Note: the PDK is modified. The flow below ran on ASAP7 with modified .lib files, in which the cells' delays, pin capacitances and power were randomly rescaled. The results are therefore not those of the original ASAP7. The other PDK files (.lef, .gds, wire RC) are unchanged.

### src/rtl/psg_pkg.sv
// Shared constants and helpers for the SN76489-compatible sound generator.
package psg_pkg;

    localparam int CLK_DIV_DEFAULT = 128;

    // LFSR seed loaded at reset and on every noise-register write
    localparam logic [15:0] LFSR_SEED = 16'h8000;

    // Feedback taps for white noise
    localparam int WHITE_TAP_A = 0;
    localparam int WHITE_TAP_B = 3;

    // Noise counter reload values for noise_ctrl[1:0] = 0, 1, 2
    localparam logic [6:0] NOISE_RATE_16 = 7'h10;
    localparam logic [6:0] NOISE_RATE_32 = 7'h20;
    localparam logic [6:0] NOISE_RATE_64 = 7'h40;

    localparam logic [1:0] NOISE_CH = 2'd3;

    typedef enum logic [1:0] {
        REG_TONE  = 2'd0,
        REG_VOL   = 2'd1,
        REG_NOISE = 2'd2
    } reg_type_e;

    // Amplitude per attenuation step; 15 is silence
    localparam logic [15:0] VOL_LUT [16] = '{
        16'd8191, 16'd6506, 16'd5168, 16'd4105,
        16'd3261, 16'd2590, 16'd2057, 16'd1634,
        16'd1298, 16'd1031, 16'd819,  16'd651,
        16'd517,  16'd411,  16'd326,  16'd0
    };

    function automatic reg_type_e reg_type(input logic [1:0] ch, input logic vol);
        if (vol)
            return REG_VOL;
        else if (ch == NOISE_CH)
            return REG_NOISE;
        else
            return REG_TONE;
    endfunction

    // Rate select 3 never reaches the counter (noise follows ch2 instead)
    function automatic logic [6:0] noise_rate(input logic [1:0] sel);
        case (sel)
            2'd0:    return NOISE_RATE_16;
            2'd1:    return NOISE_RATE_32;
            default: return NOISE_RATE_64;
        endcase
    endfunction

endpackage

### src/rtl/psg_tone.sv
// One square-wave tone channel: 10-bit down-counter and toggle flop.
module psg_tone (
    input  logic       clk,
    input  logic       reset,
    input  logic       tick,
    input  logic [9:0] period,
    output logic       out,
    output logic       toggled
);

    logic [9:0] cnt;
    logic       out_q;
    logic       reload;

    assign reload  = (cnt <= 10'd1);
    assign toggled = tick && reload;
    // Periods 0 and 1 hold the output high so the CPU can play samples via attenuation
    assign out     = out_q | (period <= 10'd1);

    // Count down on each tick; reload and toggle at the bottom
    always_ff @(posedge clk) begin
        if (reset) begin
            cnt   <= 10'd0;
            out_q <= 1'b1;
        end else if (tick) begin
            if (reload) begin
                cnt   <= period;
                out_q <= ~out_q;
            end else begin
                cnt <= cnt - 10'd1;
            end
        end
    end

endmodule

### src/rtl/sms_psg.sv
// SN76489-compatible PSG: register file, three tone channels, noise channel, mixer.
module sms_psg
    import psg_pkg::*;
#(
    parameter int CLK_DIV = CLK_DIV_DEFAULT
) (
    input  logic        clk,
    input  logic        reset,
    input  logic [7:0]  io_wrdata,
    input  logic        io_wren,
    input  logic        next_sample,
    output logic [15:0] audio_out
);

    localparam int PW = $clog2(CLK_DIV);

    logic [PW-1:0] pre_cnt;
    logic          tick;

    logic [9:0]    period [3];
    logic [3:0]    atten  [4];
    logic [1:0]    latch_ch;
    logic          latch_vol;
    logic [2:0]    noise_ctrl;

    logic          wr_latch;
    logic [1:0]    wr_ch;
    logic          wr_vol;
    reg_type_e     wr_type;
    logic          noise_wr;

    logic [2:0]    tone_out;
    logic          tone2_toggled;
    logic [1:0]    toggled_unused;

    logic [6:0]    noise_cnt;
    logic          noise_tog;
    logic          noise_flip;
    logic          noise_shift;
    logic          noise_fb;
    logic [15:0]   lfsr;

    logic [15:0]   mix_sum;

    assign tick = (pre_cnt == PW'(CLK_DIV - 1));

    // Free-running prescaler producing one tick every CLK_DIV clocks
    always_ff @(posedge clk) begin
        if (reset)
            pre_cnt <= '0;
        else if (tick)
            pre_cnt <= '0;
        else
            pre_cnt <= pre_cnt + 1'b1;
    end

    // Decode which register the incoming byte targets
    always_comb begin
        wr_latch = io_wrdata[7];
        wr_ch    = wr_latch ? io_wrdata[6:5] : latch_ch;
        wr_vol   = wr_latch ? io_wrdata[4]   : latch_vol;
        wr_type  = reg_type(wr_ch, wr_vol);
        noise_wr = io_wren && (wr_type == REG_NOISE);
    end

    // Register file: latch, periods, attenuations, noise control
    always_ff @(posedge clk) begin
        if (reset) begin
            for (int i = 0; i < 3; i++) period[i] <= 10'd0;
            for (int i = 0; i < 4; i++) atten[i]  <= 4'hF;
            latch_ch   <= 2'd0;
            latch_vol  <= 1'b0;
            noise_ctrl <= 3'd0;
        end else if (io_wren) begin
            if (wr_latch) begin
                latch_ch  <= io_wrdata[6:5];
                latch_vol <= io_wrdata[4];
            end
            case (wr_type)
                REG_VOL:   atten[wr_ch] <= io_wrdata[3:0];
                REG_NOISE: noise_ctrl   <= io_wrdata[2:0];
                default: begin
                    for (int i = 0; i < 3; i++) begin
                        if (wr_ch == 2'(i)) begin
                            if (wr_latch)
                                period[i][3:0] <= io_wrdata[3:0];
                            else
                                period[i][9:4] <= io_wrdata[5:0];
                        end
                    end
                end
            endcase
        end
    end

    psg_tone u_tone0 (
        .clk     (clk),
        .reset   (reset),
        .tick    (tick),
        .period  (period[0]),
        .out     (tone_out[0]),
        .toggled (toggled_unused[0])
    );

    psg_tone u_tone1 (
        .clk     (clk),
        .reset   (reset),
        .tick    (tick),
        .period  (period[1]),
        .out     (tone_out[1]),
        .toggled (toggled_unused[1])
    );

    psg_tone u_tone2 (
        .clk     (clk),
        .reset   (reset),
        .tick    (tick),
        .period  (period[2]),
        .out     (tone_out[2]),
        .toggled (tone2_toggled)
    );

    // Noise toggle source and LFSR feedback selection
    always_comb begin
        if (noise_ctrl[1:0] == 2'b11)
            noise_flip = tick && tone2_toggled;
        else
            noise_flip = tick && (noise_cnt <= 7'd1);
        noise_shift = noise_flip && !noise_tog;
        noise_fb    = noise_ctrl[2] ? (lfsr[WHITE_TAP_A] ^ lfsr[WHITE_TAP_B]) : lfsr[WHITE_TAP_A];
    end

    // Noise counter, toggle flop and LFSR; a register write beats a same-cycle shift
    always_ff @(posedge clk) begin
        if (reset) begin
            noise_cnt <= 7'd0;
            noise_tog <= 1'b1;
            lfsr      <= LFSR_SEED;
        end else begin
            if (tick && (noise_ctrl[1:0] != 2'b11)) begin
                if (noise_cnt <= 7'd1)
                    noise_cnt <= noise_rate(noise_ctrl[1:0]);
                else
                    noise_cnt <= noise_cnt - 7'd1;
            end
            if (noise_flip)
                noise_tog <= ~noise_tog;
            if (noise_wr)
                lfsr <= LFSR_SEED;
            else if (noise_shift)
                lfsr <= {noise_fb, lfsr[15:1]};
        end
    end

    // Sum the four gated channel amplitudes
    always_comb begin
        mix_sum = (tone_out[0] ? VOL_LUT[atten[0]] : 16'd0)
                + (tone_out[1] ? VOL_LUT[atten[1]] : 16'd0)
                + (tone_out[2] ? VOL_LUT[atten[2]] : 16'd0)
                + (lfsr[0]     ? VOL_LUT[atten[3]] : 16'd0);
    end

    // Output sample register, updated when the DAC accepts a sample
    always_ff @(posedge clk) begin
        if (reset)
            audio_out <= 16'h0000;
        else if (next_sample)
            audio_out <= mix_sum;
    end

endmodule
### config.mk
export PLATFORM = asap7
export DESIGN_NAME = sms_psg
export DESIGN_NICKNAME = d
export VERILOG_FILES = /design/src/rtl/psg_pkg.sv /design/src/rtl/psg_tone.sv /design/src/rtl/sms_psg.sv
export SDC_FILE = /design/constraint.sdc
export NUM_CORES = 1
export LEC_CHECK = 0
export BUFFER_PORTS_ARGS = -buffer_cell BUFx3_ASAP7_75t_R
export CAP_MARGIN = 10
export CORE_MARGIN = 1
export CORE_UTILIZATION = 40
export CORNER = TC
export CTS_CLUSTER_SIZE = 40
export DETAILED_ROUTE_END_ITERATION = 16
export HOLD_SLACK_MARGIN = 12.0
export PLACE_DENSITY_LB_ADDON = 0.25
export SYNTH_ARGS = -nofsm -noshare
export SYNTH_HDL_FRONTEND = slang
export SYNTH_SLANG_ARGS = --single-unit
export TC_NLDM_LIB_FILES = /design/modified/asap7sc7p5t_AO_RVT_TT_nldm_211120.lib /design/modified/asap7sc7p5t_INVBUF_RVT_TT_nldm_220122.lib /design/modified/asap7sc7p5t_OA_RVT_TT_nldm_211120.lib /design/modified/asap7sc7p5t_SIMPLE_RVT_TT_nldm_211120.lib /design/modified/asap7sc7p5t_SEQ_RVT_TT_nldm_220123.lib
### constraint.sdc
# times in ps, capacitances in fF
create_clock -name clk -period 430 [get_ports clk]
set_clock_uncertainty 20 [all_clocks]
set_input_delay 107.5 -clock clk [delete_from_list [all_inputs] [get_ports clk]]
set_output_delay 107.5 -clock clk [all_outputs]
set_load 10 [all_outputs]
### asap7_excerpts/config.mk
# Some lines of asap7/config.mk
# The design's config.mk overrides what is set with ?=.
export DONT_USE_CELLS          = *x1p*_ASAP7* *xp*_ASAP7*
export DONT_USE_CELLS          += SDF* ICG*
export IO_PLACER_H             ?= M4
export IO_PLACER_V             ?= M5
export PLACE_DENSITY ?= 0.60
export MIN_ROUTING_LAYER       ?= M2
export MIN_CLK_ROUTING_LAYER   ?= M4
export MAX_ROUTING_LAYER       ?= M7
### asap7_excerpts/tech.lef
# Some lines of asap7/lef/asap7_tech_1x_201209.lef
LAYER M2
  TYPE ROUTING ;
  DIRECTION HORIZONTAL ;
  WIDTH 0.018 ;
  PITCH 0.045 0.036 ;
END M2
LAYER M3
  TYPE ROUTING ;
  DIRECTION VERTICAL ;
  PITCH 0.036 ;
  WIDTH 0.018 ;
END M3
LAYER M4
  TYPE ROUTING ;
  DIRECTION HORIZONTAL ;
  PITCH 0.048 ;
  WIDTH 0.024 ;
END M4
LAYER M5
  TYPE ROUTING ;
  DIRECTION VERTICAL ;
  PITCH 0.048 ;
  WIDTH 0.024 ;
END M5
LAYER M6
  TYPE ROUTING ;
  DIRECTION HORIZONTAL ;
  PITCH 0.064 ;
  WIDTH 0.032 ;
END M6
LAYER M7
  TYPE ROUTING ;
  DIRECTION VERTICAL ;
  PITCH 0.064 ;
  WIDTH 0.032 ;
  TYPE ROUTING ;
  DIRECTION VERTICAL ;
END M7
# Some lines of asap7/lef/asap7sc7p5t_28_R_1x_220121a.lef
SITE asap7sc7p5t
  CLASS CORE ;
  SIZE 0.054 BY 0.270 ;
END asap7sc7p5t
### asap7_excerpts/setRC.tcl
# Some lines of asap7/setRC.tcl
# kohm/um and fF/um, for estimates until the routed wires are extracted.
set_layer_rc -layer M2 -resistance 4.62311E-02 -capacitance 1.84542E-01
set_layer_rc -layer M3 -resistance 3.63251E-02 -capacitance 1.53955E-01
set_layer_rc -layer M4 -resistance 2.03083E-02 -capacitance 1.89434E-01
set_layer_rc -layer M5 -resistance 1.93005E-02 -capacitance 1.71593E-01
set_layer_rc -layer M6 -resistance 1.18619E-02 -capacitance 1.76146E-01
set_layer_rc -layer M7 -resistance 1.25311E-02 -capacitance 1.47030E-01
set_wire_rc -signal -resistance 3.23151E-02 -capacitance 1.73323E-01
set_wire_rc -clock -resistance 5.13971E-02 -capacitance 1.44549E-01
### asap7_excerpts/modified/cells.lib
/* modified .lib: these are not the original PDK's values */
/* An excerpt, not the whole library; the values are the modified ones that the flow read. It holds,
   for a selection of cell families, the type with the most instances after synthesis (run 1). Some
   cells of the worst setup path after synthesis (run 1) are included. Delay tables are given for
   some arcs of that path, cut to the rows and columns near its slews and loads. Of an arc's
   conditions, only those that set its delay on the path are kept. Further tables are examples, with
   their first few index points only. Units and nominal conditions, the same in each file, are given
   once. Other cells, attributes and tables are omitted. */
/* /design/modified/asap7sc7p5t_AO_RVT_TT_nldm_211120.lib (modified) */
library (asap7sc7p5t_AO_RVT_TT_nldm_211120) {
  delay_model : table_lookup;
  capacitive_load_unit (1,ff);
  leakage_power_unit : "1pW";
  time_unit : "1ps";
  voltage_unit : "1V";
  nom_voltage : 0.7;
  lu_table_template (delay_template_7x7_x1) {
    variable_1 : input_net_transition;
    variable_2 : total_output_net_capacitance;
  }
  power_lut_template (power_template_7x7_x1) {
    variable_1 : input_transition_time;
    variable_2 : total_output_net_capacitance;
  }
  cell (AO21x1_ASAP7_75t_R) {
    area : 0.08748;
    leakage_power () {
      value : 271.786;
    }
    pin (Y) {
      direction : output;
      function : "(A1 * A2) + (B)";
      timing () {
        related_pin : "A1";
        timing_sense : positive_unate;
        timing_type : combinational;
        cell_rise (delay_template_7x7_x1) {
          index_1 ("10, 20");
          index_2 ("0.72, 1.44, 2.88");
          values ( \
            "12.5627, 14.8737, 19.0711", \
            "14.0005, 16.3139, 20.5199" \
          );
        }
      }
      internal_power () {
        related_pin : "B";
        when : "(!A1 * !A2)";
        rise_power (power_template_7x7_x1) {
          index_1 ("5, 10");
          index_2 ("0.72, 1.44, 2.88");
          values ( \
            "0.18294, 0.190278, 0.196285", \
            "0.175411, 0.182334, 0.188562" \
          );
        }
      }
    }
    pin (A1) {
      direction : input;
      capacitance : 0.544905;
      rise_capacitance : 0.544905;
      fall_capacitance : 0.536529;
    }
    pin (A2) {
      direction : input;
      capacitance : 0.55862;
      rise_capacitance : 0.55862;
      fall_capacitance : 0.558218;
    }
    pin (B) {
      direction : input;
      capacitance : 0.559322;
      rise_capacitance : 0.55322;
      fall_capacitance : 0.559322;
    }
  }
}
/* /design/modified/asap7sc7p5t_INVBUF_RVT_TT_nldm_220122.lib (modified) */
library (asap7sc7p5t_INVBUF_RVT_TT_nldm_211120) {
  lu_table_template (delay_template_7x7_x1) {
    variable_1 : input_net_transition;
    variable_2 : total_output_net_capacitance;
  }
  cell (BUFx2_ASAP7_75t_R) {
    area : 0.0729;
    leakage_power () {
      value : 306.958;
    }
    pin (Y) {
      direction : output;
      function : "A";
      timing () {
        related_pin : "A";
        timing_sense : positive_unate;
        timing_type : combinational;
        cell_rise (delay_template_7x7_x1) {
          index_1 ("5, 10, 20");
          index_2 ("1.44, 2.88, 5.76, 11.52");
          values ( \
            "9.76929, 11.682, 15.1287, 21.7272", \
            "10.7948, 12.6673, 16.1771, 22.7364", \
            "12.6584, 14.5435, 17.975, 24.5327" \
          );
        }
      }
    }
    pin (A) {
      direction : input;
      capacitance : 0.406052;
      rise_capacitance : 0.406052;
      fall_capacitance : 0.406015;
    }
  }
  cell (INVx1_ASAP7_75t_R) {
    area : 0.04374;
    leakage_power () {
      value : 124.827;
    }
    pin (Y) {
      direction : output;
      function : "!A";
      timing () {
        related_pin : "A";
        timing_sense : negative_unate;
        timing_type : combinational;
        cell_rise (delay_template_7x7_x1) {
          index_1 ("10, 20, 40");
          index_2 ("0.72, 1.44, 2.88, 5.76");
          values ( \
            "4.95864, 6.62106, 9.86835, 16.3807", \
            "6.60812, 8.7031, 12.0638, 18.5008", \
            "8.94324, 11.7982, 16.0946, 22.7783" \
          );
        }
      }
    }
    pin (A) {
      direction : input;
      capacitance : 0.545537;
      rise_capacitance : 0.545537;
      fall_capacitance : 0.545289;
    }
  }
}
/* /design/modified/asap7sc7p5t_OA_RVT_TT_nldm_211120.lib (modified) */
library (asap7sc7p5t_OA_RVT_TT_nldm_211120) {
  lu_table_template (delay_template_7x7_x1) {
    variable_1 : input_net_transition;
    variable_2 : total_output_net_capacitance;
  }
  power_lut_template (power_template_7x7_x1) {
    variable_1 : input_transition_time;
    variable_2 : total_output_net_capacitance;
  }
  cell (OA211x2_ASAP7_75t_R) {
    area : 0.11664;
    pin (Y) {
      direction : output;
      function : "(A1 * B * C) + (A2 * B * C)";
      timing () {
        related_pin : "C";
        timing_sense : positive_unate;
        timing_type : combinational;
        when : "(A1 * !A2 * B)";
        cell_rise (delay_template_7x7_x1) {
          index_1 ("5, 10, 20");
          index_2 ("1.44, 2.88");
          values ( \
            "15.8013, 18.2052", \
            "16.413, 18.822", \
            "17.4919, 19.8957" \
          );
        }
      }
    }
    pin (A1) {
      direction : input;
      capacitance : 0.405116;
      rise_capacitance : 0.400992;
      fall_capacitance : 0.405116;
    }
    pin (A2) {
      direction : input;
      capacitance : 0.429034;
      rise_capacitance : 0.42882;
      fall_capacitance : 0.429034;
    }
    pin (B) {
      direction : input;
      capacitance : 0.326864;
      rise_capacitance : 0.326864;
      fall_capacitance : 0.321666;
    }
    pin (C) {
      direction : input;
      capacitance : 0.335697;
      rise_capacitance : 0.335697;
      fall_capacitance : 0.32856;
    }
  }
  cell (OA21x2_ASAP7_75t_R) {
    area : 0.10206;
    leakage_power () {
      value : 462.337;
    }
    pin (Y) {
      direction : output;
      function : "(A1 * B) + (A2 * B)";
      internal_power () {
        related_pin : "B";
        when : "(!A1 * A2)";
        rise_power (power_template_7x7_x1) {
          index_1 ("5, 10");
          index_2 ("1.44, 2.88, 5.76");
          values ( \
            "0.326101, 0.341859, 0.357848", \
            "0.319149, 0.334432, 0.350829" \
          );
        }
      }
    }
    pin (A1) {
      direction : input;
      capacitance : 0.460388;
      rise_capacitance : 0.45413;
      fall_capacitance : 0.460388;
    }
    pin (A2) {
      direction : input;
      capacitance : 0.48546;
      rise_capacitance : 0.484657;
      fall_capacitance : 0.48546;
    }
    pin (B) {
      direction : input;
      capacitance : 0.475303;
      rise_capacitance : 0.475303;
      fall_capacitance : 0.469042;
    }
  }
}
/* /design/modified/asap7sc7p5t_SIMPLE_RVT_TT_nldm_211120.lib (modified) */
library (asap7sc7p5t_SIMPLE_RVT_TT_nldm_211120) {
  lu_table_template (delay_template_7x7_x1) {
    variable_1 : input_net_transition;
    variable_2 : total_output_net_capacitance;
  }
  cell (AND2x2_ASAP7_75t_R) {
    area : 0.08748;
    leakage_power () {
      value : 402.924;
    }
    pin (Y) {
      direction : output;
      function : "(A * B)";
    }
    pin (A) {
      direction : input;
      capacitance : 0.396327;
      rise_capacitance : 0.396327;
      fall_capacitance : 0.385484;
    }
    pin (B) {
      direction : input;
      capacitance : 0.431584;
      rise_capacitance : 0.43134;
      fall_capacitance : 0.431584;
    }
  }
  cell (AND4x1_ASAP7_75t_R) {
    area : 0.10206;
    pin (Y) {
      direction : output;
      function : "(A * B * C * D)";
      timing () {
        related_pin : "A";
        timing_sense : positive_unate;
        timing_type : combinational;
        cell_rise (delay_template_7x7_x1) {
          index_1 ("10, 20, 40, 80");
          index_2 ("0.72, 1.44");
          values ( \
            "24.5181, 28.232", \
            "26.8509, 30.5294", \
            "31.4575, 35.1919", \
            "37.8605, 41.6143" \
          );
        }
      }
    }
    pin (A) {
      direction : input;
      capacitance : 0.487588;
      rise_capacitance : 0.48664;
      fall_capacitance : 0.487588;
    }
    pin (B) {
      direction : input;
      capacitance : 0.453067;
      rise_capacitance : 0.453067;
      fall_capacitance : 0.443759;
    }
    pin (C) {
      direction : input;
      capacitance : 0.450429;
      rise_capacitance : 0.450429;
      fall_capacitance : 0.439594;
    }
    pin (D) {
      direction : input;
      capacitance : 0.465579;
      rise_capacitance : 0.465579;
      fall_capacitance : 0.454938;
    }
  }
  cell (FAx1_ASAP7_75t_R) {
    area : 0.20412;
    leakage_power () {
      value : 538.96;
    }
    pin (CON) {
      direction : output;
      function : "(!A * !B) + (!A * !CI) + (!B * !CI)";
    }
    pin (SN) {
      direction : output;
      function : "(A * B * !CI) + (A * !B * CI) + (!A * B * CI) + (!A * !B * !CI)";
    }
    pin (A) {
      direction : input;
      capacitance : 1.73561;
      rise_capacitance : 1.73213;
      fall_capacitance : 1.73561;
    }
    pin (B) {
      direction : input;
      capacitance : 1.89687;
      rise_capacitance : 1.89607;
      fall_capacitance : 1.89687;
    }
    pin (CI) {
      direction : input;
      capacitance : 1.41974;
      rise_capacitance : 1.41768;
      fall_capacitance : 1.41974;
    }
  }
  cell (MAJx2_ASAP7_75t_R) {
    area : 0.13122;
    pin (Y) {
      direction : output;
      function : "(A * B) + (A * C) + (B * C)";
      timing () {
        related_pin : "A";
        timing_sense : positive_unate;
        timing_type : combinational;
        when : "(B * !C)";
        cell_fall (delay_template_7x7_x1) {
          index_1 ("10, 20, 40");
          index_2 ("1.44, 2.88");
          values ( \
            "17.1929, 19.4294", \
            "19.1902, 21.426", \
            "23.1014, 25.3351" \
          );
        }
      }
    }
    pin (A) {
      direction : input;
      capacitance : 0.567737;
      rise_capacitance : 0.567391;
      fall_capacitance : 0.567737;
    }
    pin (B) {
      direction : input;
      capacitance : 1.07132;
      rise_capacitance : 1.06283;
      fall_capacitance : 1.07132;
    }
    pin (C) {
      direction : input;
      capacitance : 0.91106;
      rise_capacitance : 0.91106;
      fall_capacitance : 0.910269;
    }
  }
  cell (NAND2x1_ASAP7_75t_R) {
    area : 0.08748;
    leakage_power () {
      value : 156.013;
    }
    pin (Y) {
      direction : output;
      function : "(!A) + (!B)";
      timing () {
        related_pin : "A";
        timing_sense : negative_unate;
        timing_type : combinational;
        cell_rise (delay_template_7x7_x1) {
          index_1 ("5, 10");
          index_2 ("0.72, 1.44, 2.88");
          values ( \
            "8.82053, 11.3401, 16.2544", \
            "10.2786, 12.8809, 17.7788" \
          );
        }
      }
    }
    pin (A) {
      direction : input;
      capacitance : 0.92087;
      rise_capacitance : 0.92087;
      fall_capacitance : 0.887193;
    }
    pin (B) {
      direction : input;
      capacitance : 0.921008;
      rise_capacitance : 0.919624;
      fall_capacitance : 0.921008;
    }
  }
  cell (NOR2x1_ASAP7_75t_R) {
    area : 0.08748;
    leakage_power () {
      value : 169.049;
    }
    pin (Y) {
      direction : output;
      function : "(!A * !B)";
      timing () {
        related_pin : "A";
        timing_sense : negative_unate;
        timing_type : combinational;
        cell_rise (delay_template_7x7_x1) {
          index_1 ("20, 40");
          index_2 ("1.44, 2.88, 5.76");
          values ( \
            "10.1849, 13.6711, 20.5497", \
            "12.5736, 16.684, 23.8538" \
          );
        }
      }
    }
    pin (A) {
      direction : input;
      capacitance : 0.971319;
      rise_capacitance : 0.934831;
      fall_capacitance : 0.971319;
    }
    pin (B) {
      direction : input;
      capacitance : 0.986665;
      rise_capacitance : 0.986665;
      fall_capacitance : 0.984269;
    }
  }
  cell (OR3x1_ASAP7_75t_R) {
    area : 0.08748;
    leakage_power () {
      value : 241.039;
    }
    pin (Y) {
      direction : output;
      function : "(A) + (B) + (C)";
    }
    pin (A) {
      direction : input;
      capacitance : 0.437717;
      rise_capacitance : 0.437717;
      fall_capacitance : 0.436165;
    }
    pin (B) {
      direction : input;
      capacitance : 0.409266;
      rise_capacitance : 0.40089;
      fall_capacitance : 0.409266;
    }
    pin (C) {
      direction : input;
      capacitance : 0.409478;
      rise_capacitance : 0.40032;
      fall_capacitance : 0.409478;
    }
  }
  cell (OR4x1_ASAP7_75t_R) {
    area : 0.10206;
    pin (Y) {
      direction : output;
      function : "(A) + (B) + (C) + (D)";
      timing () {
        related_pin : "A";
        timing_sense : positive_unate;
        timing_type : combinational;
        cell_fall (delay_template_7x7_x1) {
          index_1 ("5, 10");
          index_2 ("0.72, 1.44");
          values ( \
            "22.231, 25.0893", \
            "22.7811, 25.6299" \
          );
        }
      }
    }
    pin (A) {
      direction : input;
      capacitance : 0.441169;
      rise_capacitance : 0.441169;
      fall_capacitance : 0.438449;
    }
    pin (B) {
      direction : input;
      capacitance : 0.408373;
      rise_capacitance : 0.400395;
      fall_capacitance : 0.408373;
    }
    pin (C) {
      direction : input;
      capacitance : 0.405355;
      rise_capacitance : 0.397401;
      fall_capacitance : 0.405355;
    }
    pin (D) {
      direction : input;
      capacitance : 0.419752;
      rise_capacitance : 0.410546;
      fall_capacitance : 0.419752;
    }
  }
  cell (TIELOx1_ASAP7_75t_R) {
    area : 0.04374;
    leakage_power () {
      value : 4.10586;
    }
    pin (L) {
      direction : output;
      function : "0";
    }
  }
  cell (XNOR2x2_ASAP7_75t_R) {
    area : 0.16038;
    leakage_power () {
      value : 588.977;
    }
    pin (Y) {
      direction : output;
      function : "(A * B) + (!A * !B)";
      timing () {
        related_pin : "A";
        timing_sense : positive_unate;
        timing_type : combinational;
        when : "B";
        cell_rise (delay_template_7x7_x1) {
          index_1 ("5, 10");
          index_2 ("1.44, 2.88");
          values ( \
            "12.2893, 14.3633", \
            "12.9372, 15.0109" \
          );
        }
      }
    }
    pin (A) {
      direction : input;
      capacitance : 0.943475;
      rise_capacitance : 0.939341;
      fall_capacitance : 0.943475;
    }
    pin (B) {
      direction : input;
      capacitance : 0.912138;
      rise_capacitance : 0.912138;
      fall_capacitance : 0.810697;
    }
  }
}
/* /design/modified/asap7sc7p5t_SEQ_RVT_TT_nldm_220123.lib (modified) */
library (asap7sc7p5t_SEQ_RVT_TT_nldm_220123) {
  lu_table_template (delay_template_7x7) {
    variable_1 : input_net_transition;
    variable_2 : total_output_net_capacitance;
  }
  power_lut_template (passive_power_template_7x1) {
    variable_1 : input_transition_time;
  }
  cell (DFFHQNx1_ASAP7_75t_R) {
    area : 0.2916;
    leakage_power () {
      value : 526.098;
    }
    pin (QN) {
      direction : output;
      function : "IQN";
      timing () {
        related_pin : "CLK";
        timing_sense : non_unate;
        timing_type : rising_edge;
        cell_rise (delay_template_7x7) {
          index_1 ("5, 10, 20");
          index_2 ("0.72, 1.44, 2.88");
          values ( \
            "30.0068, 33.1254, 38.2047", \
            "31.1112, 34.2334, 39.3138", \
            "33.1965, 36.3196, 41.3994" \
          );
        }
      }
    }
    pin (CLK) {
      direction : input;
      capacitance : 0.351305;
      rise_capacitance : 0.351106;
      fall_capacitance : 0.351305;
      internal_power () {
        when : "(!D * !QN)";
        fall_power (passive_power_template_7x1) {
          index_1 ("5, 10");
          values ( \
            "0.814849, 0.809975" \
          );
        }
      }
    }
    pin (D) {
      direction : input;
      capacitance : 0.413528;
      rise_capacitance : 0.413528;
      fall_capacitance : 0.411222;
    }
    ff (IQN,IQNN) {
      clocked_on : "CLK";
      next_state : "!D";
    }
  }
}
(results with the modified .lib)
### Word-level counts from Yosys, hierarchy flattened

Memory sizes are Yosys's and may differ from the RTL's.
Index checks and enable logic that the tools add are counted.

* bits in registers: 86
* memory bits (writable): 46
* bits in read-only memories: 1024
* input bits: 12
* output and inout bits: 16
* memories: 6

* add/sub/neg operators: 8
* order comparisons: 11
* equal/unequal tests: 9
* mux-type cells: 70
* bitwise gates (word level): 18
* reductions and logical operators: 17

Memories
* (no name shown): words 16, bits a word 16, rd ports 1, clocked after Yosys merged registers in 0, write ports 0, line sms_psg.sv:160 `+ (lfsr[0] ? VOL_LUT[atten[3]] : 16'd0);`
* (no name shown): words 16, bits a word 16, rd ports 1, clocked after Yosys merged registers in 0, write ports 0, line sms_psg.sv:159 `+ (tone_out[2] ? VOL_LUT[atten[2]] : 16'd0)`
* (no name shown): words 16, bits a word 16, rd ports 1, clocked after Yosys merged registers in 0, write ports 0, line sms_psg.sv:158 `+ (tone_out[1] ? VOL_LUT[atten[1]] : 16'd0)`
* (no name shown): words 16, bits a word 16, rd ports 1, clocked after Yosys merged registers in 0, write ports 0, line sms_psg.sv:157 `mix_sum = (tone_out[0] ? VOL_LUT[atten[0]] : 16'd0)`
* period: words 3, bits a word 10, rd ports 3, clocked after Yosys merged registers in 0, write ports 3, line sms_psg.sv:20 `logic [9:0] period [3];`
* atten: words 4, bits a word 4, rd ports 4, clocked after Yosys merged registers in 0, write ports 4, line sms_psg.sv:21 `logic [3:0] atten [4];`

Operator list (number)
* 16-bit 2-to-1 mux: 12
* 10-bit by 1-bit <= comparator with 1-bit output (second input constant): 6
* 16-bit adder: 3
* 1-bit 2-to-1 mux: 42
* 10-bit 2-to-1 mux: 3
* 10-bit by 1-bit subtractor with 10-bit output (second input constant): 3
* 5-bit >= comparator (second input constant): 4
* 4-bit inverter with 5-bit output: 4
* 6-bit 2-to-1 mux: 3
* 4-bit 2-to-1 mux: 4
* 7-bit one-hot mux with 2 select lines: 1
* 1-bit OR: 9
* 2-bit equality test (second input constant): 4
* 2-bit 2-to-1 mux: 4
* 2-bit AND reduction: 4
* 7-bit by 1-bit adder with 7-bit output (second input constant): 1
* 7-bit equality test (second input constant): 1
* 7-bit by 1-bit <= comparator with 1-bit output (second input constant): 1
* 7-bit 2-to-1 mux: 1
* 7-bit by 1-bit subtractor with 7-bit output (second input constant): 1
* 2-bit by 1-bit equality test with 1-bit output (second input constant): 3
* 1-bit logical AND: 6
* 2-bit OR reduction: 3
* 2-bit zero test: 2
* 5 further kinds: 8

### Logic depth before layout (Yosys ltp)

Gate-level depths: netlist (run 1).

* depth in word-level cells: 11
* gate-level depth with buffers: 18

### By module

Synthesis (run 1) repeated with hierarchy kept, for this count alone.

* cells, all modules: 1146
* area, all modules: 134.223 um^2

Modules (own cells, without submodules)
* sms_psg: instances 1, cells each 885, area each 101.812 um^2, seq. area each 28.577 um^2
* psg_tone: instances 3, cells each 87, area each 10.804 um^2, seq. area each 3.208 um^2

### Worst setup path before layout (run 1)

OpenSTA, ideal clock, no wires.

* path type: register to register
* start: memory period[0][7]
* end: register audio_out[13]
* setup time: 2.8 ps
* arrival time: 368.2 ps
* required time: 407.2 ps
* setup slack: 39.0 ps
* stages on the path, launching flop included: 19
* path buffers: 3
* clock period less this slack: 391.0 ps
* cells stage by stage: DFFHQNx1 -> AND4x1 -> AND3x1 -> AO21x1 -> BUFx2 -> OA211x2 -> BUFx2 -> FAx1 -> INVx1 -> FAx1 -> NOR2x1 -> FAx1 -> MAJx2 -> MAJx2 -> OR4x1 -> AND5x1 -> OA211x2 -> OR4x1 -> BUFx2

RTL lines
* from (decl): line sms_psg.sv:20
* to (signal assigned): line sms_psg.sv:168 `audio_out <= mix_sum;`
* to (decl): line sms_psg.sv:12 `output logic [15:0] audio_out`

### Cells and area after synthesis (run 1), for the excerpt's cell types

Instances and area
* DFFHQNx1: number 131, total area 38.200 um^2
* AO21x1: number 115, total area 10.060 um^2
* INVx1: number 112, total area 4.899 um^2
* BUFx2: number 94, total area 6.853 um^2
* NAND2x1: number 83, total area 7.261 um^2
* OA21x2: number 80, total area 8.165 um^2
* OR3x1: number 65, total area 5.686 um^2
* AND2x2: number 63, total area 5.511 um^2
* OA211x2: number 56, total area 6.532 um^2
* NOR2x1: number 52, total area 4.549 um^2
* FAx1: number 26, total area 5.307 um^2
* XNOR2x2: number 23, total area 3.689 um^2
* AND4x1: number 15, total area 1.531 um^2
* MAJx2: number 9, total area 1.181 um^2
* OR4x1: number 4, total area 0.408 um^2
* TIELOx1: number 1, total area 0.044 um^2
* other types (32): number 199, total area 24.786 um^2
* total: number 1128, total area 134.661 um^2

### Worst setup path after synthesis (run 1), arc by arc

OpenSTA, ideal clock, no wires.

* path type: register to register
* launch clock arrival: 0.0 ps

Arc by arc
* DFFHQNx1: timing arc CLK to QN, edge in and out rise to rise, input transition 0.0 ps, fanout 3, load 2.36 fF, cell delay 35.2 ps
* AND4x1: timing arc A to Y, edge in and out rise to rise, input transition 20.9 ps, fanout 1, load 0.45 fF, cell delay 25.7 ps
* AND3x1: timing arc C to Y, edge in and out rise to rise, input transition 11.0 ps, fanout 1, load 0.54 fF, cell delay 21.0 ps
* AO21x1: timing arc A1 to Y, edge in and out rise to rise, input transition 10.2 ps, fanout 4, load 1.41 fF, cell delay 14.8 ps
* BUFx2: timing arc A to Y, edge in and out rise to rise, input transition 11.7 ps, fanout 10, load 4.00 fF, cell delay 14.3 ps
* OA211x2: timing arc C to Y, edge in and out rise to rise, input transition 12.2 ps, fanout 1, load 0.41 fF, cell delay 14.9 ps
* BUFx2: timing arc A to Y, edge in and out rise to rise, input transition 5.7 ps, fanout 1, load 1.90 fF, cell delay 10.5 ps
* FAx1: timing arc B to SN, edge in and out rise to fall, input transition 7.2 ps, fanout 1, load 0.55 fF, cell delay 21.5 ps
* INVx1: timing arc A to Y, edge in and out fall to rise, input transition 14.0 ps, fanout 1, load 1.90 fF, cell delay 8.5 ps
* FAx1: timing arc B to SN, edge in and out rise to fall, input transition 11.5 ps, fanout 3, load 2.21 fF, cell delay 42.2 ps
* NOR2x1: timing arc A to Y, edge in and out fall to rise, input transition 32.2 ps, fanout 1, load 1.73 fF, cell delay 12.4 ps
* FAx1: timing arc A to CON, edge in and out rise to fall, input transition 13.7 ps, fanout 2, load 1.46 fF, cell delay 13.5 ps
* MAJx2: timing arc A to Y, edge in and out fall to fall, input transition 20.0 ps, fanout 1, load 0.91 fF, cell delay 18.4 ps
* MAJx2: timing arc C to Y, edge in and out fall to fall, input transition 6.7 ps, fanout 3, load 1.79 fF, cell delay 18.0 ps
* OR4x1: timing arc A to Y, edge in and out fall to fall, input transition 9.0 ps, fanout 2, load 0.82 fF, cell delay 23.1 ps
* AND5x1: timing arc C to Y, edge in and out fall to fall, input transition 10.3 ps, fanout 2, load 1.68 fF, cell delay 23.2 ps
* OA211x2: timing arc A1 to Y, edge in and out fall to fall, input transition 13.9 ps, fanout 1, load 0.41 fF, cell delay 18.0 ps
* OR4x1: timing arc B to Y, edge in and out fall to fall, input transition 7.0 ps, fanout 1, load 0.41 fF, cell delay 23.1 ps
* BUFx2: timing arc A to Y, edge in and out fall to fall, input transition 8.3 ps, fanout 1, load 0.41 fF, cell delay 9.9 ps

* arrival time: 368.2 ps
* required time: 407.2 ps
* setup slack: 39.0 ps

(results with the modified .lib)
==> results of run 1 <==
cell usage in the layout, fill, tap and decap left out, drive strengths merged, types with 9 or more instances in the layout:
cell	n
NOR2	53
FA	26
OR2	18
OA211	56
OR3	65
AO21	115
BUF	59
XOR2	20
AOI21	16
AND3	53
OA21	80
OAI21	11
XNOR2	26
MAJ	9
INV	123
DFFHQN	131
AND4	16
AND2	65
NAND2	83
how the worst max path moves through the flow:
stage                                 startpoint                    endpoint  slack [ps]
final                     period[0][7]$_DFFE_PP_  audio_out[13]$_SDFFE_PP0P_          30
after CTS                 period[2][1]$_DFFE_PP_  audio_out[13]$_SDFFE_PP0P_          24
after floorplan           period[0][7]$_DFFE_PP_  audio_out[13]$_SDFFE_PP0P_          39
after global placement    period[1][2]$_DFFE_PP_   audio_out[6]$_SDFFE_PP0P_          28
after global routing      period[2][1]$_DFFE_PP_   audio_out[6]$_SDFFE_PP0P_          12
after detailed placement  period[2][1]$_DFFE_PP_   audio_out[6]$_SDFFE_PP0P_          29
metal layers:
| layer | part of all wire (%) | track usage (%) | vias to the layer above |
|---|---|---|---|
| M7 | 0 | 0 | - |
| M3 | 46 | 13.5 | 327 |
| M2 | 46 | 19.4 | 4868 |
| M4 | 6.9 | 2.07 | 33 |
| M1 | - | - | 3590 |
| M5 | 1.2 | 1.38 | 0 |
| M6 | 0 | 0 | 0 |
area by class of cell:
class	instances	area, µm²	area share [%]
clock buffers	22	4.48	3.27
clock inverters	10	0.889	0.649
inverters	113	4.96	3.62
multi-input cells	765	81.3	59.4
flip-flops and latches	131	38.2	27.9
well taps	134	3.91	2.85
tie cells	1	0.0437	0.0319
repair buffers	37	3.24	2.36
power groups by stage:
stage | Combinational [µW] | Sequential [µW] | Clock (µW)
after floorplan | 146 | 556 | 0
after detailed placement | 154 | 559 | 0
final | 154 | 550 | 524
after CTS | 154 | 550 | 529
after global routing | 159 | 550 | 540
after global placement | 154 | 559 | 0
state kept, by name, indices dropped and copies added (netlist names):
name,flops
u_tone2.out_q,1
noise_ctrl,3
u_tone1.out_q,1
latch_vol,1
pre_cnt,7
period,30
lfsr,16
noise_cnt,7
u_tone1.cnt,10
u_tone0.out_q,1
u_tone0.cnt,10
audio_out,15
noise_tog,1
u_tone2.cnt,10
latch_ch,2
atten,16
cells by family (layout without fill, tap and decap cells):
logic type	after synthesis	count (layout)
compound gates	310	310
xor+xnor	46	46
fa+ha+maj	35	35
buf+inv	231	182
flops	131	131
other cells	1	1
simple gates	374	374
stage by stage:
step,area [µm²],instances,hold slack [ps],setup WS [ps]
2_1_floorplan,135,1128,14.1,39.0
3_3_place_gp,132,1181,15.9,28.3
3_5_place_dp,132,1181,16.4,28.6
4_1_cts,137,1213,16.5,24.3
5_1_grt,137,1213,18.4,11.8
6_report,137,1213,16.9,29.6
==> results.yml, run 1 <==
placement:
  place_congestion: 0.573
  port_buffers: 26
  post-dp-hpwl_um: 1830
clocking:
  cts.path.max_buffers: 2
  clk_pin_slew_ps: 8
  cts_tree: "built"
  cts.sinks: 131
  cts_buffers: 17
  postCtsSetupRepairBufs: 0
  htree_levels: 4
  cts_resized: 0
  root_buffer: "BUFx4"
  clk_latency_ps: 44
  ctsHoldBuffers: 0
worst_setup_path:
  crit_family: "simple AND/OR/NAND/NOR gates"
  r2r_slack_ps: 30
  r2r_start: "period[0][7]$_DFFE_PP_"
  r2r_end: "audio_out[13]$_SDFFE_PP0P_"
  ff2ff_path_depth: 15
  crit_top_cell: "FAx1"
  critPathMaxFanout: 13
  crit_cells: 15
  slowest_stage: "FAx1"
  endpoint_kind: "flip-flop"
  required_ps: 447
  crit_arrival_ps: 417
  cp_slowest_stage_delay_ps: 45
  critical_path_class: "flip-flop to flip-flop"
  crit_chain: "AND4x1 -> AND3x1 -> AO21x1 -> OA211x2 -> FAx1 -> INVx1 -> FAx1 -> NOR2x1 -> FAx1 -> MAJx2 -> MAJx2 -> OR4x1 -> AND5x1 -> OA211x2 -> OR4x1"
  critPathBufInv: 1
  start_kind: "flip-flop"
drt:
  wl_m2_um: 1150
  drt-initial-drc-count: 248
  wl_m4_um: 172
  routedWlPerCell_um: 2.05
  drc: 0
  drt-total-wl_um: 2480
  via_per_inst: 7.27
  drt-pass1-iter-count: 4
  vias: 8818
  m3_length_um: 1130
  ant_nets: 0
timing:
  tns_ps: 0
  final.min_clock_period_ps: 400
  fmax_mhz: 2500
  hold_viol_final: 0
  worst_pin_slew_ps: 134
  relSlewSlack_pct: 58.1
  setup_viol: 0
  slew_viol_final: 0
  rsz0062_at_grt: "no"
  finalCritPeriodShare_pct: 93.1
die:
  num_rows: 67
  dieArea_um2: 414
  die_h_um: 20.3
  die_x_um: 20.3
  core_area_um2: 331
  start_util_pct: 40.7
  ios: 28
global_route:
  grt_pass1_vias: 7985
  grt_pass1_wl_um: 3990
  grt_start_max_net_pins: 55
  grt_usage_pct: 7.43
  grt_overflow_total: 0
job:
  max-cap-violations: 0
logic_synthesis:
  synthArstFlopShare_pct: 0
  synth_area_um2: 135
  synthXorXnorAreaFrac_pct: 5.51
  ys_types: 48
  synth_comb_area_leader: "simple AND/OR/NAND/NOR gates"
  syn-instance-count: 1128
  yosys_warnings: 1
  synth.avg_cell_area_um2: 0.119
  ys_ff_latch: 131
  yosys.area_share.simple_pct: 25.7
  synth_area_leaders: "DFFHQNx1, AO21x1, OA21x2, NAND2x1, BUFx2"
  synth.top_cells.by_count: "DFFHQNx1, AO21x1, INVx1, BUFx2, NAND2x1"
  synth_fp_nets: 1166
  ys.flop_type: "DFFHQNx1"
  synthAdderAreaFrac_pct: 4.82
  seq_area_frac_synth_pct: 28.4
  synth_top_area_cell: "DFFHQNx1"
  synth_compound_gate_area_share_pct: 24.4
  synth_top_area_share_pct: 28.4
  yosys.cell_count.top_type: "DFFHQNx1"
hold_path:
  hold-path-endpoint: "u_tone2.cnt[4]$_SDFFE_PP0P_"
  hp-class: "flip-flop to flip-flop"
  hold_depth: 1
  worstHoldStart: "u_tone2.cnt[4]$_SDFFE_PP0P_"
layout:
  fillCellCount: 1649
  fin_util_pct: 41.4
  layout-drive-gt1-share_pct: 33.1
  diodes: 0
  area_growth_pct: 1.78
  nNetsFinal: 1104
power:
  p_sw_share_pct: 16.9
  powerDensity_nw_per_um2: 8960
  pwr-share-clk_pct: 42.7
  p_seq_share_pct: 44.8
  p_int_uw: 1020
  switching_power_uw: 207
  p_leak_uw: 0.345
  fin_total_pwr_uw: 1230
  peakVddDrop_mv: 3.85
  p_comb_share_pct: 12.5
outcome:
  status: "finished clean"
Note: power is estimated with default switching activity, not from simulation.
==> run 2, diff against run 1 <==
--- a/config.mk
+++ b/config.mk
@@ -5,6 +5,7 @@
 export SDC_FILE = /design/constraint.sdc
 export NUM_CORES = 1
 export LEC_CHECK = 0
+export ABC_CLOCK_PERIOD_IN_PS = 430
 export BUFFER_PORTS_ARGS = -buffer_cell BUFx3_ASAP7_75t_R
 export CAP_MARGIN = 10
 export CORE_MARGIN = 1
@@ -14,6 +15,7 @@
 export DETAILED_ROUTE_END_ITERATION = 16
 export HOLD_SLACK_MARGIN = 12.0
 export PLACE_DENSITY_LB_ADDON = 0.25
+export SETUP_SLACK_MARGIN = 30.0
 export SYNTH_ARGS = -nofsm -noshare
 export SYNTH_HDL_FRONTEND = slang
 export SYNTH_SLANG_ARGS = --single-unit
(results with the modified .lib)
==> run 2 against run 1 <==
Effect of this change:
- cell area grew 0.48%
- fmax grew 3.6%
- die area is the same
- non-clock buffer count grew 7
- count of clock-buffer cells in the layout is the same
- hold slack lost 0.14 ps
- via count grew 0.78%
- first-iteration DRC count shrank 5.2%
- combinational power grew 4%
- largest cell class unchanged
==> results.yml, run 2 (synthesis gave the netlist of run 1 again) <==
die:
  die_x_um: 20.3
  ios: 28
  start_util_pct: 40.7
  num_rows: 67
  core_area_um2: 331
  dieArea_um2: 414
  die_h_um: 20.3
layout:
  multiInputGateArea_um2: 81.4
  area_growth_pct: 2.26
  diodes: 0
  final_common_cell: "DFFHQNx1"
  stdcell_area_um2: 138
  final_cell_mix: "DFFHQNx1, INVx1, AO21x1, NAND2x1, OA21x2"
  layout-drive-gt1-share_pct: 33.8
  seq_area_um2: 38.2
  largestRegisters: "period (30), atten (16), lfsr (16)"
  fin_cells: 1220
  nNetsFinal: 1111
  fillCellCount: 1649
  top_register: "period"
  largest_reg_flops: 30
power:
  p_seq_share_pct: 44.6
  p_leak_uw: 0.348
  p_comb_share_pct: 13.0
  p_int_uw: 1030
  p_sw_share_pct: 16.8
  switching_power_uw: 208
  peakVddDrop_mv: 3.85
  pwr-share-clk_pct: 42.5
  fin_total_pwr_uw: 1230
  powerDensity_nw_per_um2: 8960
worst_setup_path:
  crit_arrival_ps: 403
  start_kind: "flip-flop"
  required_ps: 447
  r2r_start: "period[0][7]$_DFFE_PP_"
  critical_path_class: "flip-flop to flip-flop"
  critPathMaxFanout: 13
  ff2ff_path_depth: 15
  r2r_slack_ps: 43
  endpoint_kind: "flip-flop"
  r2r_end: "audio_out[13]$_SDFFE_PP0P_"
timing:
  relSlewSlack_pct: 57.2
  fmax_mhz: 2590
  final.min_clock_period_ps: 387
  rsz0062_at_grt: "no"
  slew_viol_final: 0
  tns_ps: 0
  hold_viol_final: 0
  setup_viol: 0
  worst_pin_slew_ps: 137
  finalCritPeriodShare_pct: 89.9
global_route:
  grt_pass1_wl_um: 4000
  grt_pass1_vias: 8014
  grt_start_max_net_pins: 55
  grt_usage_pct: 7.45
  grt_overflow_total: 0
drt:
  wl_m2_um: 1150
  vias: 8887
  drc: 0
  wl_m4_um: 171
  drt-total-wl_um: 2490
  via_per_inst: 7.28
  m3_length_um: 1140
  drt-pass1-iter-count: 3
  drt-initial-drc-count: 235
  ant_nets: 0
  routedWlPerCell_um: 2.04
placement:
  port_buffers: 26
  post-dp-hpwl_um: 1830
  dp_cells: 1181
  place_congestion: 0.573
  place_area_um2: 132
clocking:
  clk_latency_ps: 43
  clk_pin_slew_ps: 8
  cts.sinks: 131
  root_buffer: "BUFx4"
  htree_levels: 4
  cts.path.max_buffers: 2
  cts_tree: "built"
  ctsHoldBuffers: 0
  cts_buffers: 17
hold_path:
  hp-class: "flip-flop to flip-flop"
  hold-path-endpoint: "u_tone2.cnt[4]$_SDFFE_PP0P_"
  worstHoldStart: "u_tone2.cnt[4]$_SDFFE_PP0P_"
  hold_depth: 1
outcome:
  status: "finished clean"
job:
  max-cap-violations: 0
==> run 2: cell count changes in the layout (fill, tap and decap cells not counted) <==
cell / delta
AO21x2: +3
BUFx3: +7
AO21x1: -3
==> run 2: what timing repair did <==
| item | CTS | global route |
|---|---|---|
| pin swaps | 3 | 1 |
| setup endpoints to repair | 3 | 5 |
| gates cloned | 0 | 0 |
| gates resized for setup | 0 | 3 |
| setup buffers | 5 | 2 |
==> run 2: layout make-up <==
cell class	count	share of cell area, %
multi-input cells	765	59.1
flip-flops and latches	131	27.7
inverters	113	3.60
clock buffers	22	3.25
well taps	134	2.84
repair buffers	44	2.80
clock inverters	10	0.646
tie cells	1	0.0318
==> run 2: power groups by stage <==
stage / clock, µW / combinational [µW] / sequential [µW]
floorplan: 0 / 146 / 556
global placement: 0 / 154 / 559
global route: 540 / 166 / 550
CTS: 529 / 161 / 550
detailed placement: 0 / 154 / 559
finish: 524 / 160 / 550
==> run 2: layer usage <==
layer	GRT usage, %	share of wire [%]
M2	19.4	46
M6	0	0
M4	2.07	6.9
M5	1.38	1.3
M7	0	0
M3	13.6	46
==> run 2: worst max-delay path by stage <==
stage	startpoint	end	slack [ps]	depth (start not counted)
CTS	period[0][7]$_DFFE_PP_	audio_out[13]$_SDFFE_PP0P_	26	15
finish	period[0][7]$_DFFE_PP_	audio_out[13]$_SDFFE_PP0P_	43	15
global placement	period[1][2]$_DFFE_PP_	audio_out[6]$_SDFFE_PP0P_	28	13
global route	period[0][7]$_DFFE_PP_	audio_out[13]$_SDFFE_PP0P_	30	15
detailed placement	period[2][1]$_DFFE_PP_	audio_out[6]$_SDFFE_PP0P_	29	13
floorplan	period[0][7]$_DFFE_PP_	audio_out[13]$_SDFFE_PP0P_	39	18
==> run 2: through the flow <==
stage / setup slack (ps) / hold WS, ps / utilization (%)
floorplan: 39.0 / 14.1 / -
global placement: 28.3 / 15.9 / 39.8
detailed placement: 28.6 / 16.4 / 39.8
CTS: 26.3 / 16.5 / 41.5
global route: 30.2 / 18.4 / 41.6
finish: 43.5 / 16.8 / 41.6
==> run 2: worst max-delay path: stages, from the launching register on <==
cell and delay (ps):
DFFHQNx1 38, AND4x1 26, AND3x1 21, AO21x2 23, AND2x2 23, FAx1 24, INVx1 8, FAx1 40
INVx1 12, FAx1 14, MAJx2 19, MAJx2 18, OR4x1 24, AND5x1 24, OA211x2 18, OR4x1 23
==> run 3, diff against run 2 <==
--- a/config.mk
+++ b/config.mk
@@ -9,7 +9,7 @@
 export BUFFER_PORTS_ARGS = -buffer_cell BUFx3_ASAP7_75t_R
 export CAP_MARGIN = 10
 export CORE_MARGIN = 1
-export CORE_UTILIZATION = 40
+export CORE_UTILIZATION = 63
 export CORNER = TC
 export CTS_CLUSTER_SIZE = 40
 export DETAILED_ROUTE_END_ITERATION = 16
(results with the modified .lib)
==> run 3 against run 2 <==
Effect of this change:
- fmax is essentially flat
- global-route usage grew 2.6 points
- power shrank 2.4%
- largest cell class unchanged
==> results.yml, run 3 (synthesis gave the netlist of run 1 again) <==
outcome:
  status: "finished clean"
worst_setup_path:
  startpoint: "period[1][1]$_DFFE_PP_"
  r2r_start: "period[1][1]$_DFFE_PP_"
  crit_family: "simple AND/OR/NAND/NOR gates"
  crit_chain: "AND4x1 -> AND3x1 -> AO21x2 -> OA21x2 -> FAx1 -> INVx1 -> FAx1 -> OR2x2 -> AO21x1 -> AND4x1 -> AO221x1 -> AND3x1 -> OA31x2"
  required_ps: 442
  cp_slowest_stage_delay_ps: 58
  r2r_slack_ps: 44
  endpoint_kind: "flip-flop"
  r2r_end: "audio_out[10]$_SDFFE_PP0P_"
  critical_path_class: "flip-flop to flip-flop"
  start_kind: "flip-flop"
  critPathMaxFanout: 13
  crit_arrival_ps: 398
  slowest_stage: "FAx1"
  ff2ff_path_depth: 13
  critPathBufInv: 1
job:
  max-cap-violations: 0
die:
  start_util_pct: 64.5
  dieArea_um2: 276
  die_x_um: 16.6
  ios: 28
  core_area_um2: 209
  die_h_um: 16.6
  num_rows: 53
drt:
  drc: 0
  vias: 9064
  drt-pass1-iter-count: 4
  drt-total-wl_um: 2300
  ant_nets: 0
  drt-initial-drc-count: 190
  routedWlPerCell_um: 1.93
  via_per_inst: 7.60
global_route:
  grt_pass1_wl_um: 3730
  grt_usage_pct: 10.1
  grt_overflow_total: 0
  grt_pass1_vias: 7788
  grt_start_max_net_pins: 55
placement:
  port_buffers: 26
  post-dp-hpwl_um: 1680
  place_ws_ps: 27.6
  place_congestion: 0.566
layout:
  area_growth_pct: 1.76
  nNetsFinal: 1111
  fin_util_pct: 65.7
  diodes: 0
  layout-drive-gt1-share_pct: 33.8
  fillCellCount: 1147
  largestRegisters: "period (30), atten (16), lfsr (16)"
  top_register: "period"
  final_cell_mix: "DFFHQNx1, INVx1, AO21x1, NAND2x1, OA21x2"
  final_common_cell: "DFFHQNx1"
  largest_reg_flops: 30
clocking:
  cts_buffers: 17
  cts.path.max_buffers: 2
  htree_levels: 4
  clk_pin_slew_ps: 8
  cts_tree: "built"
  clk_latency_ps: 42
  cts.sinks: 131
  root_buffer: "BUFx4"
timing:
  tns_ps: 0
  final.min_clock_period_ps: 386
  finalCritPeriodShare_pct: 89.9
  setup_viol: 0
  rsz0062_at_grt: "no"
  holdWs_ps: 17.2
  worst_pin_slew_ps: 136
  slew_viol_final: 0
  fmax_mhz: 2590
  hold_viol_final: 0
  fin_ws_ps: 43.5
  relSlewSlack_pct: 57.6
power:
  pwr-share-clk_pct: 41.0
  p_leak_uw: 0.347
  fin_total_pwr_uw: 1200
  p_comb_share_pct: 13.3
  p_int_uw: 998
  p_seq_share_pct: 45.7
  p_sw_share_pct: 17.1
  switching_power_uw: 206
  powerDensity_nw_per_um2: 8790
  peakVddDrop_mv: 2.73
hold_path:
  hold_depth: 1
  hold-path-endpoint: "u_tone2.cnt[4]$_SDFFE_PP0P_"
  worstHoldStart: "u_tone2.cnt[4]$_SDFFE_PP0P_"
  hp-class: "flip-flop to flip-flop"
## run 3: cell count changes in the layout (fill, tap and decap cells not counted), sizes merged
cell     previous run  this run
BUF                66        65
CKINVDC             0         2
INV               123       122
## run 3: repair_timing
action	in CTS	in global routing
setup endpoints to repair	3	7
resized for setup	0	3
setup buffers	6	4
endpoints found under the hold margin	0	0
hold buffers	0	0
pin swaps	3	2
## run 3: layout make-up
| type | instances | area, µm² | share of cell area [%] |
|---|---|---|---|
| multi-input cells | 765 | 81.4 | 59.4 |
| flip-flops and latches | 131 | 38.2 | 27.9 |
| inverters | 113 | 4.96 | 3.62 |
| clock buffers | 21 | 4.11 | 3.00 |
| repair buffers | 44 | 3.85 | 2.81 |
| well taps | 106 | 3.09 | 2.26 |
| clock inverters | 11 | 1.40 | 1.02 |
| tie cells | 1 | 0.0437 | 0.0319 |
## run 3: worst reg2reg max path, stage delays in order (launching register included)
cell	delay, ps
DFFHQNx1	37
AND4x1	28
AND3x1	21
AO21x2	24
OA21x2	19
FAx1	25
INVx1	9
FAx1	59
OR2x2	26
AO21x1	9
AND4x1	28
AO221x1	31
AND3x1	28
OA31x2	15
## run 3: worst max path at each step
stage | to | slack (ps) | cells after the start
floorplan | audio_out[13]$_SDFFE_PP0P_ | 39 | 18
global placement | audio_out[6]$_SDFFE_PP0P_ | 32 | 13
detailed placement | audio_out[6]$_SDFFE_PP0P_ | 28 | 13
CTS | audio_out[13]$_SDFFE_PP0P_ | 29 | 15
global route | audio_out[10]$_SDFFE_PP0P_ | 34 | 13
finish | audio_out[10]$_SDFFE_PP0P_ | 44 | 13
## run 3: power groups by stage
stage | Clock, µW | Sequential [µW] | Combinational [µW]
6_report | 494 | 550 | 160
4_1_cts | 496 | 551 | 159
3_5_place_dp | 0 | 559 | 152
3_3_place_gp | 0 | 559 | 151
2_1_floorplan | 0 | 556 | 146
5_1_grt | 509 | 550 | 165
## run 3: per-layer routing
layer  track usage, %  wire length, µm
M7                  0                0
M6                  0                1
M5               1.89               33
M4               2.63              233
M3               18.4             1070
M2               26.3              962
## run 3: through the flow
step           cell area (µm²)  std cells
6_report                   137       1192
5_1_grt                    137       1192
4_1_cts                    137       1188
3_5_place_dp               131       1150
3_3_place_gp               131       1150
2_1_floorplan              135       1128
